--- config.mk ---
export PLATFORM = asap7
export DESIGN_NAME = dram_cmd_scheduler
export DESIGN_NICKNAME = d
export VERILOG_FILES = /design/src/rtl/dram_cmd_scheduler.sv
export SDC_FILE = /design/constraint.sdc
export NUM_CORES = 1
export LEC_CHECK = 0
export ABC_AREA = 1
export CORE_ASPECT_RATIO = 0.6
export CORE_MARGIN = 1
export CORE_UTILIZATION = 30
export CORNER = WC
export DETAILED_ROUTE_END_ITERATION = 10
export DONT_BUFFER_PORTS = 1
export SLEW_MARGIN = 20
export SYNTH_ARGS = -nofsm -noshare
export SYNTH_HDL_FRONTEND = slang
export SYNTH_SLANG_ARGS = --single-unit
--- constraint.sdc ---
# times in ps, capacitances in fF
create_clock -name clk -period 630 [get_ports clk]
set_clock_uncertainty 20 [all_clocks]
set_input_delay 126 -clock clk [delete_from_list [all_inputs] [get_ports clk]]
set_output_delay 126 -clock clk [all_outputs]
set_load 0.5 [all_outputs]
--- src/rtl/dram_cmd_scheduler.sv ---
// DRAM command scheduler: open-page row table per bank, issues PRE/ACT/RD/WR
// with tRP/tRCD/tCL spacing and pulses a one-cycle completion response.
module dram_cmd_scheduler #(
  parameter int NUM_OF_BANKS = 8,
  parameter int NUM_OF_ROWS  = 128,
  parameter int NUM_OF_COLS  = 8,
  parameter int T_RP         = 2,
  parameter int T_RCD        = 2,
  parameter int T_CL         = 2,
  localparam int BW = $clog2(NUM_OF_BANKS),
  localparam int RW = $clog2(NUM_OF_ROWS),
  localparam int CW = $clog2(NUM_OF_COLS)
) (
  input  logic                    clk,
  input  logic                    rst_n,
  input  logic                    req_valid,
  output logic                    req_ready,
  input  logic                    req_we,
  input  logic [BW-1:0]           req_bank_id,
  input  logic [RW-1:0]           req_row_id,
  input  logic [CW-1:0]           req_col_id,
  output logic                    cmd_valid,
  output logic [2:0]              cmd_op,
  output logic [BW-1:0]           cmd_bank,
  output logic [RW-1:0]           cmd_row,
  output logic [CW-1:0]           cmd_col,
  output logic                    resp_valid,
  output logic                    resp_we,
  output logic                    resp_row_hit,
  output logic [NUM_OF_BANKS-1:0] open_bank_mask
);

  localparam logic [2:0] OP_NOP = 3'd0;
  localparam logic [2:0] OP_ACT = 3'd1;
  localparam logic [2:0] OP_RD  = 3'd2;
  localparam logic [2:0] OP_WR  = 3'd3;
  localparam logic [2:0] OP_PRE = 3'd4;

  typedef enum logic [2:0] {
    ST_IDLE, ST_PRE, ST_WAIT_RP, ST_ACT, ST_WAIT_RCD, ST_CAS, ST_WAIT_CL, ST_DONE
  } state_t;

  typedef struct packed {
    logic          we;
    logic [BW-1:0] bank;
    logic [RW-1:0] row;
    logic [CW-1:0] col;
    logic          hit;
  } req_t;

  state_t                         state, state_nxt;
  req_t                           lat, cur;
  logic [NUM_OF_BANKS-1:0]        tbl_vld;
  logic [NUM_OF_BANKS-1:0][RW-1:0] tbl_row;
  logic [3:0]                     cnt, cnt_nxt;
  logic                           accept;

  logic          cmd_valid_nxt, resp_valid_nxt, resp_we_nxt, resp_hit_nxt;
  logic [2:0]    cmd_op_nxt;
  logic [BW-1:0] cmd_bank_nxt;
  logic [RW-1:0] cmd_row_nxt;
  logic [CW-1:0] cmd_col_nxt;

  assign req_ready      = (state == ST_IDLE);
  assign accept         = req_valid && req_ready;
  assign open_bank_mask = tbl_vld;

  // On the accept cycle the live request is used directly so outputs can be
  // registered from the next state without a bubble.
  always_comb begin
    cur = lat;
    if (accept) begin
      cur.we   = req_we;
      cur.bank = req_bank_id;
      cur.row  = req_row_id;
      cur.col  = req_col_id;
      cur.hit  = tbl_vld[req_bank_id] && (tbl_row[req_bank_id] == req_row_id);
    end
  end

  always_comb begin
    state_nxt = state;
    case (state)
      ST_IDLE: begin
        if (req_valid) begin
          if (cur.hit)                   state_nxt = ST_CAS;
          else if (tbl_vld[req_bank_id]) state_nxt = ST_PRE;
          else                           state_nxt = ST_ACT;
        end
      end
      ST_PRE:      state_nxt = ST_WAIT_RP;
      ST_WAIT_RP:  if (cnt == 4'd0) state_nxt = ST_ACT;
      ST_ACT:      state_nxt = ST_WAIT_RCD;
      ST_WAIT_RCD: if (cnt == 4'd0) state_nxt = ST_CAS;
      ST_CAS:      state_nxt = ST_WAIT_CL;
      ST_WAIT_CL:  if (cnt == 4'd0) state_nxt = ST_DONE;
      ST_DONE:     state_nxt = ST_IDLE;
      default:     state_nxt = ST_IDLE;
    endcase
  end

  // Counter is loaded with T_x-1 on entry, so a WAIT_x state lasts T_x cycles.
  always_comb begin
    cnt_nxt = (cnt != 4'd0) ? cnt - 4'd1 : cnt;
    if (state_nxt == ST_WAIT_RP  && state != ST_WAIT_RP)  cnt_nxt = 4'(T_RP - 1);
    if (state_nxt == ST_WAIT_RCD && state != ST_WAIT_RCD) cnt_nxt = 4'(T_RCD - 1);
    if (state_nxt == ST_WAIT_CL  && state != ST_WAIT_CL)  cnt_nxt = 4'(T_CL - 1);
  end

  always_comb begin
    cmd_op_nxt     = OP_NOP;
    cmd_bank_nxt   = '0;
    cmd_row_nxt    = '0;
    cmd_col_nxt    = '0;
    resp_valid_nxt = 1'b0;
    resp_we_nxt    = 1'b0;
    resp_hit_nxt   = 1'b0;
    case (state_nxt)
      ST_PRE: begin
        // Table still holds the row being closed when PRE is scheduled.
        cmd_op_nxt   = OP_PRE;
        cmd_bank_nxt = cur.bank;
        cmd_row_nxt  = tbl_row[cur.bank];
      end
      ST_ACT: begin
        cmd_op_nxt   = OP_ACT;
        cmd_bank_nxt = cur.bank;
        cmd_row_nxt  = cur.row;
      end
      ST_CAS: begin
        cmd_op_nxt   = cur.we ? OP_WR : OP_RD;
        cmd_bank_nxt = cur.bank;
        cmd_row_nxt  = cur.row;
        cmd_col_nxt  = cur.col;
      end
      ST_DONE: begin
        resp_valid_nxt = 1'b1;
        resp_we_nxt    = cur.we;
        resp_hit_nxt   = cur.hit;
      end
      default: ;
    endcase
    cmd_valid_nxt = (cmd_op_nxt != OP_NOP);
  end

  always_ff @(posedge clk) begin
    if (!rst_n) begin
      state        <= ST_IDLE;
      lat          <= '0;
      tbl_vld      <= '0;
      tbl_row      <= '0;
      cnt          <= '0;
      cmd_valid    <= 1'b0;
      cmd_op       <= OP_NOP;
      cmd_bank     <= '0;
      cmd_row      <= '0;
      cmd_col      <= '0;
      resp_valid   <= 1'b0;
      resp_we      <= 1'b0;
      resp_row_hit <= 1'b0;
    end else begin
      state <= state_nxt;
      cnt   <= cnt_nxt;
      if (accept) lat <= cur;
      if (state == ST_PRE) tbl_vld[lat.bank] <= 1'b0;
      if (state == ST_ACT) begin
        tbl_vld[lat.bank] <= 1'b1;
        tbl_row[lat.bank] <= lat.row;
      end
      cmd_valid    <= cmd_valid_nxt;
      cmd_op       <= cmd_op_nxt;
      cmd_bank     <= cmd_bank_nxt;
      cmd_row      <= cmd_row_nxt;
      cmd_col      <= cmd_col_nxt;
      resp_valid   <= resp_valid_nxt;
      resp_we      <= resp_we_nxt;
      resp_row_hit <= resp_hit_nxt;
    end
  end

endmodule

==> results.md, run 1 <==
* Initial Util at 30.3%
* Hold Crit Class: input port to register
* Slew Limit Headroom at 24.3%
* DIE WIDTH at 25.6 µm
* Hold path start: rst_n
* # resized after CTS at 0
* Fmax at 1.66 GHz
* Crit path top cell by count: AO21x1
* Synth top area cells: DFFHQNx1 (31%), NAND2x1 (10%), AO21x1 (8.1%), AOI21x1 (7.7%), OAI21x1 (7.6%)
* Clk root buf: BUFx8
* Number of fill cells in the layout at 1,485
* Clk sinks at 106
* Routed length per instance at 2.64 µm
* Area Growth Syn to Fin at -1.47%
* Tcrit/Tclk final at 95.3%
* Average size of a mapped cell at 0.116 µm²
* GRT Util Overall at 6.99%
* Leakage at 1170 nW
* Largest net degree at the start of global routing at 73
* CP bufs+invs at 2
* Area leader, netlist: DFFHQNx1
* PD cells at 5480 nW/µm²
* Critical-path cell list: AND3x1, BUFx2, AND3x1, AO21x1, INVx2, AO21x1, AO21x1, AO21x1, NAND2x1, NAND3x1, AOI21x1
* Worst setup startpoint: state[0]
* Core box area at 330 µm²
* Vias in the first global route at 5,719
* Seq. cell area at 30.9 µm²
* H-tree depth at 3
* Wire length of the first global-routing pass at 3.49 mm
* N_diodes at 0
* Share of layout cells above drive strength 1 at 18.6%
* DRT iter0 DRCs at 303
* WS Path Type: register to register
* CTS tree: built
* CP Max Fanout at 28
* Wire length on M2 at 1.15 mm
* Boundary pin count at 46
* Multi-input gate area in the final layout at 54.9 µm²
* Post-CTS setup buffer count at 0
* Post-synthesis cell area at 100 µm²
* Worst path max stage delay at 87 ps
* HPWL Detailed at 1.74 mm
* Global route overflow at 0
* DRT Pass-1 Iters at 4
* Nets@finish at 803
* Clock Path Buffers at 2
* CP startpoint kind: register
* Status: complete, no violations
* Setup WS pre-CTS at -14.7 ps
* Worst path slowest cell: DFFHQNx1
* Mapped Cells at 860
* Vias at 6,918
* Crit path time final at 601 ps
* Final setup viols at 0
* Fin. Hold Viols at 0
* Post-synthesis cell type count at 32
* M4 wire len at 289 µm
* Row count at 52
* Yosys warns at 1
* GPL Wtd Cong at 0.588
* Synthesis-stage register bit count at 106
* CP top delay family: compound AO/OA/AOI/OAI gates
* CTS buffer count at 9
* CP endpoint kind: register
* Post-CTS Hold Buffers at 0
* M3 wire length at 884 µm
* WL final at 2.37 mm
* RSZ-0062 raised after global routing: false
* Routed Antenna Nets at 0
* Worst-skew pair later-pin latency at 84 ps
* Reg2reg start: state[0]
* Max Cap Violations at 0
* Top cell type's share of synthesized area at 30.9%
* Setup TNS at 0 ps
* # DRC at 0
* Worst path required time at 672 ps
* Via density at 7.73
* Post-Syn Nets at 877
* IO Port Bufs at 0
* Die area at 413 µm²
* DIE HEIGHT at 16.1 µm
* Hold slack at 41.7 ps
* Register area share after synthesis at 30.9%
* Final slew viol count at 0
* Maximum vdd ir drop at 1.98 mV
* Fin worst setup slack at 29.4 ps
* Worst-Margin Slew at 242 ps
* Data arrival time of the critical path at 642 ps
* Reg clk slew, reported paths at 32 ps
[layout by cell type (no fill, tap or decap), types with 17 or more instances in the layout]
cell type,instances
OA211x2,60
NOR2x1,62
NAND2x1,118
AOI21x1,66
INVx1,94
AND3x1,26
BUFx2,17
OAI21x1,65
AO21x1,92
AND2x2,23
DFFHQNx1,106
[cells in the mapped netlist, drive strengths merged]
cell and count:
INV 102, OR3 1, NAND3 9, NOR2 69
DFFHQN 106, AND3 26, XOR2 2, OAI21 65
BUF 109, OA21 3, AOI21 66, AO22 1
OR2 1, NAND2 118, XNOR2 1, OA211 60
AO21 92, NOR3 4, AND2 24, AND4 1
[worst paths after layout]
check | to | slack [ps] | cells after the start
max | cmd_row[4] | 29 | 11
min | cmd_op[2] | 42 | 1
max reg2reg | cmd_row[4] | 29 | 11
min reg2reg | cnt[3] | 71 | 2
[through the flow]
stage | cell area, µm² | power (mW) | utilization (%) | instances
floorplan | 100 | 0.400 | - | 860
global placement | 95.5 | 0.422 | 28.9 | 877
detailed placement | 95.5 | 0.423 | 28.9 | 877
CTS | 98.3 | 0.541 | 29.8 | 893
global route | 98.5 | 0.558 | 29.9 | 895
finish | 98.5 | 0.540 | 29.9 | 895
[cell families (layout without fill, tap and decap cells)]
| group | after synthesis | after routing | share of synthesized area (%) |
|---|---|---|---|
| compound gates | 287 | 287 | 30.8 |
| xor+xnor | 3 | 3 | 0.481 |
| buf+inv | 211 | 142 | 14.1 |
| flops | 106 | 106 | 30.9 |
| simple gates | 253 | 253 | 23.7 |
[flip-flops by register name, summed over array words and instances (netlist names), 3 cells and up]
name and cells:
lat 15, cmd_op 3, cmd_row 7, state 3
cmd_col 3, cmd_bank 3, cnt 4, tbl_row 56
open_bank_mask 8
[per-layer routing]
layer,track usage [%],part of all wire (%),vias to the layer above
M6,0,0,0
M3,10.1,37,437
M5,1.34,1.9,0
M7,0,0,-
M4,2.79,12,42
M2,20.4,49,3826
M1,-,-,2613
[report_power, final]
| group | total [mW] | switching (mW) | internal (mW) |
|---|---|---|---|
| logic | 0.222 | 0.136 | 0.0846 |
| registers | 0.195 | 0.0104 | 0.185 |
| clock network | 0.123 | 0.0574 | 0.0654 |
| total | 0.540 | 0.204 | 0.335 |
[cell type report]
type                       count  share of cell area (%)
tap                          104                    3.08
inverter                     102                    4.80
clock inverter                 3                   0.296
timing repair buffer          24                    2.09
sequential                   106                    31.4
clock buffer                  13                    2.58
multi-input combinational    543                    55.8
No activity file was read; power rests on OpenSTA's default activity.
==> run 2: changes to the inputs <==
Settings changed: CORE_UTILIZATION 30 to 25.
==> run 2 against run 1 <==
Global-route usage fell by 0.79 points. Die area rose by 18%. Via count increased by 2.4%. Core utilization down 4.1 points. Hold slack lost 0.40 ps. Largest cell class unchanged. Total power is 3.8% higher. First-iteration DRC count is 36% lower. Maximum frequency up 0.98%. Critical path type unchanged. Non-clock buffer count is 19 higher. Wire length is 4.2% higher. Largest power group unchanged.
==> results.md, run 2 (synthesis gave the netlist of run 1 again) <==
* Boundary pin count at 46
* Leakage at 1230 nW
* # DRC at 0
* CTS buffer count at 9
* Die area at 486 µm²
* Worst path slowest cell: DFFHQNx1
* Vias at 7,086
* Global route overflow at 0
* IO Port Bufs at 0
* Fin. Hold Viols at 0
* Max reg flops at 56
* CP bufs+invs at 2
* DIE WIDTH at 27.8 µm
* Most frequent cells in the layout: NAND2x1 (118), DFFHQNx1 (106), INVx1 (94)
* Post-CTS setup buffer count at 0
* Via density at 7.44
* Crit path top cell by count: AO21x1
* Tcrit/Tclk final at 94.4%
* CP Max Fanout at 21
* Worst-skew pair later-pin latency at 85 ps
* Hold Crit Class: input port to register
* Vias in the first global route at 6,010
* CP top delay family: compound AO/OA/AOI/OAI gates
* GRT Util Overall at 6.20%
* RSZ-0062 raised after global routing: false
* Clk sinks at 106
* Worst-Margin Slew at 238 ps
* CP startpoint kind: register
* Most flops, register: tbl_row
* Pwr Total at 0.560 mW
* Worst path max stage delay at 87 ps
* Maximum vdd ir drop at 2.10 mV
* WL final at 2.47 mm
* R2R Setup Slk at 35 ps
* DRT Pass-1 Iters at 4
* WS Path Type: register to register
* Placed Area at 98.3 µm²
* # resized after CTS at 0
* DIE HEIGHT at 17.5 µm
* PD cells at 5480 nW/µm²
* Data arrival time of the critical path at 638 ps
* Clk root buf: BUFx8
* N_diodes at 0
* CTS tree: built
* Share of layout cells above drive strength 1 at 20.5%
* Final slew viol count at 0
* Wire length of the first global-routing pass at 3.62 mm
* Clock Path Buffers at 2
* Cell depth of the worst setup path at 11
* Initial Util at 25.2%
* Worst path required time at 673 ps
* Row count at 57
* Final setup viols at 0
* Routed length per instance at 2.59 µm
* Crit path time final at 595 ps
* Area Growth Syn to Fin at 2.36%
* Nets@finish at 822
* H-tree depth at 3
* Worst setup endpoint: cmd_row[3]
* Routed Antenna Nets at 0
* Status: complete, no violations
* Critical-path cell list: AND3x1, AND2x2, INVx3, AO21x1, BUFx2, AO21x1, AO21x1, AO21x1, NAND2x1, NAND3x1, AOI21x1
* DRT iter0 DRCs at 193
* HPWL Detailed at 1.86 mm
* CP endpoint kind: register
* Slew Limit Headroom at 25.7%
* Core box area at 396 µm²
* Fmax at 1.68 GHz
* Reg2reg end: cmd_row[3]
* Max Cap Violations at 0
* Worst setup startpoint: state[2]
* Reg clk slew, reported paths at 31 ps
* Final instance area at 102 µm²
* Reg2reg start: state[2]
* Worst Reg2Reg Path Length in Cells at 11
* Post-CTS Hold Buffers at 0
* Largest net degree at the start of global routing at 73
* GPL Wtd Cong at 0.579
* Most common cell after layout, fill and taps aside: NAND2x1
run 2: area by class of cell:
| type | count | area, µm² |
|---|---|---|
| fill | 1722 | 294 |
| multi-input combinational | 543 | 54.9 |
| sequential | 106 | 30.9 |
| inverter | 102 | 4.72 |
| tap | 143 | 4.17 |
| timing repair buffer | 43 | 4.02 |
| clock buffer | 12 | 2.65 |
| clock inverter | 4 | 0.904 |
run 2: how the worst min path moves through the flow:
stage | from | endpoint | slack [ps] | depth (start not counted)
after floorplan | cnt[3] | cnt[3] | 69 | 2
after global placement | cnt[3] | cnt[3] | 71 | 2
after detailed placement | cnt[3] | cnt[3] | 72 | 2
after CTS | rst_n | lat[12] | 36 | 1
after global routing | rst_n | cmd_op[2] | 34 | 1
final | rst_n | lat[12] | 41 | 1
run 2: where the power goes:
part	internal, mW	switching (mW)
clock network	0.0727	0.0616
logic	0.0915	0.139
registers	0.185	0.0101
run 2: stage by stage:
step	hold WS (ps)	cells	setup TNS, ps	setup slack, ps	utilization (%)
2_1_floorplan	68.8	860	0	23.6	-
3_3_place_gp	71.5	929	-16.9	-4.56	24.7
3_5_place_dp	71.8	933	-164	-17.5	24.8
4_1_cts	35.6	949	0	43.9	25.7
5_1_grt	34.3	953	0	22.8	25.8
6_report	41.3	953	0	35.2	25.8
run 2: per-layer routing:
metal	vias to the layer above	global-route usage (%)	wire [µm]
M2	3911	17.7	1200
M4	49	2.79	282
M3	475	9.07	919
M1	2651	-	-
M5	0	1.21	64
M6	0	0	0
M7	-	0	0
==> run 3: changes to the inputs <==
Settings changed: CORE_UTILIZATION 25 to 55, PLACE_DENSITY from default to 0.73, SKIP_LAST_GASP from default to 1.
==> run 3 against run 2 <==
Clock power decreased by 37%. Global-route usage grew 5.0 points. Flip-flop and latch count unchanged. Register-to-register slack worse by 3 ps. Hold slack worse by 27 ps. Wire length decreased by 12%. Critical path type unchanged. Critical endpoint is now cmd_row[0]. Largest power group unchanged.
==> results.md, run 3 (synthesis gave the netlist of run 1 again) <==
* Fmax at 1.67 GHz
* Max reg flops at 56
* WHS Path Cells at 1
* Sequential share of power at 38.9%
* HPWL Detailed at 1.54 mm
* Max Cap Violations at 0
* Vias in the first global route at 6,213
* Worst-skew pair later-pin latency at 101 ps
* Row count at 38
* CTS buffer count at 9
* Cell depth of the worst setup path at 11
* DIE WIDTH at 19.4 µm
* M4 wire len at 273 µm
* Part of the power in combinational logic at 44.2%
* Leakage at 1190 nW
* Fin worst setup slack at 31.9 ps
* M3 GRT Util at 20.4%
* Initial Util at 56.2%
* Final instance area at 98.0 µm²
* Clk root buf: BUFx4
* Final slew viol count at 0
* Wire length of the first global-routing pass at 3.38 mm
* DIE HEIGHT at 12.4 µm
* GPL Wtd Cong at 0.575
* Clock Path Buffers at 2
* Status: complete, no violations
* Post-CTS Hold Buffers at 0
* CP top delay family: compound AO/OA/AOI/OAI gates
* Routed Antenna Nets at 0
* Most flops, register: tbl_row
* Most frequent cells in the layout: NAND2x1 (118), DFFHQNx1 (106), INVx1 (94)
* CP startpoint kind: register
* Clk network pwr share at 16.9%
* Hold slack at 14.7 ps
* Slew Limit Headroom at 45.0%
* Worst path required time at 686 ps
* # DRC at 0
* Die area at 241 µm²
* IO Port Bufs at 0
* Vias at 7,041
* Maximum vdd ir drop at 2.85 mV
* CP bufs+invs at 2
* Most common cell after layout, fill and taps aside: NAND2x1
* Share of layout cells above drive strength 1 at 19.7%
* Final setup viols at 0
* Worst Reg2Reg Path Length in Cells at 11
* Critical-path cell list: AND3x1, AND2x2, INVx3, OAI21x1, INVx2, AO21x1, AO21x1, AO21x1, NAND2x1, NAND3x1, AOI21x1
* Hold Crit Class: input port to register
* Data arrival time of the critical path at 654 ps
* WL final at 2.18 mm
* Fin. Hold Viols at 0
* Worst-Margin Slew at 176 ps
* PD cells at 5090 nW/µm²
* Wire length on M2 at 878 µm
* Area Growth Syn to Fin at -1.95%
* Reg clk slew, reported paths at 45 ps
* Post-CTS setup buffer count at 0
* Net Sw Frac at 38.8%
* GR Layer Usage M2 at 28.6%
* Nets@finish at 814
* # resized after CTS at 0
* Boundary pin count at 46
* H-tree depth at 3
* CTS tree: built
* Final std cells w/o fill at 878
* Via density at 8.02
* Internal power at 0.304 mW
* Crit path top cell by count: AO21x1
* N_diodes at 0
* Setup WS pre-CTS at -4.55 ps
* WS Path Type: register to register
* Worst path slowest cell: DFFHQNx1
* Routed length per instance at 2.48 µm
* Worst path max stage delay at 91 ps
* Tcrit/Tclk final at 94.9%
* GRT Util Overall at 11.2%
* Grt peak-use layer: M2
* Crit path time final at 598 ps
* Largest net degree at the start of global routing at 73
* Global route overflow at 0
* Sw Pwr at 0.194 mW
* DRT iter0 DRCs at 216
* DRT Pass-1 Iters at 4
* CP Max Fanout at 15
* Inst Count DP at 850
* M4 usage at 3.27%
* Clk sinks at 106
* Core box area at 178 µm²
* RSZ-0062 raised after global routing: false
* Placed Area at 95.0 µm²
* Setup TNS at 0 ps
* M3 wire length at 963 µm
* CP endpoint kind: register
run 3: worst register-to-register path: cells and delay by family, from the launching register on:
kind | cells | stage delay [ps]
AO/OA/AOI/OAI | 5 | 213
buffers and inverters | 2 | 100
flip-flops | 1 | 91
AND/OR/NAND/NOR | 4 | 151
run 3: cell type report:
cell class | instances | area (µm²)
fillers | 882 | 79.8
multi-input cells | 543 | 54.9
flip-flops and latches | 106 | 30.9
inverters | 102 | 4.72
repair buffers | 35 | 3.57
well taps | 76 | 2.22
clock buffers | 15 | 1.57
clock inverters | 1 | 0.0729
run 3: through the flow:
stage | utilization [%] | total power [mW]
floorplan | - | 0.400
CTS | 54.3 | 0.496
detailed placement | 53.4 | 0.418
global placement | 53.1 | 0.415
finish | 55.1 | 0.499
global route | 55.1 | 0.515
run 3: power by group through the flow:
| stage | Sequential [mW] | Combinational, mW | Clock, mW |
|---|---|---|---|
| floorplan | 0.200 | 0.200 | 0 |
| global placement | 0.201 | 0.214 | 0 |
| detailed placement | 0.201 | 0.217 | 0 |
| CTS | 0.194 | 0.218 | 0.0845 |
| global route | 0.195 | 0.231 | 0.0895 |
| finish | 0.194 | 0.221 | 0.0843 |
run 3: path summary, 6_finish.rpt:
path | from | to | slack (ps)
setup reg to reg | state[0] | cmd_row[0] | 32
hold reg to reg | cnt[3] | cnt[3] | 72
hold / removal | rst_n | lat[12] | 15
setup / recovery | state[0] | cmd_row[0] | 32
run 3: per-layer routing:
| layer | up-vias | part of all wire (%) |
|---|---|---|
| M1 | 2635 | - |
| M6 | 0 | 0 |
| M7 | - | 0 |
| M5 | 0 | 2.8 |
| M3 | 572 | 44 |
| M2 | 3770 | 40 |
| M4 | 64 | 13 |
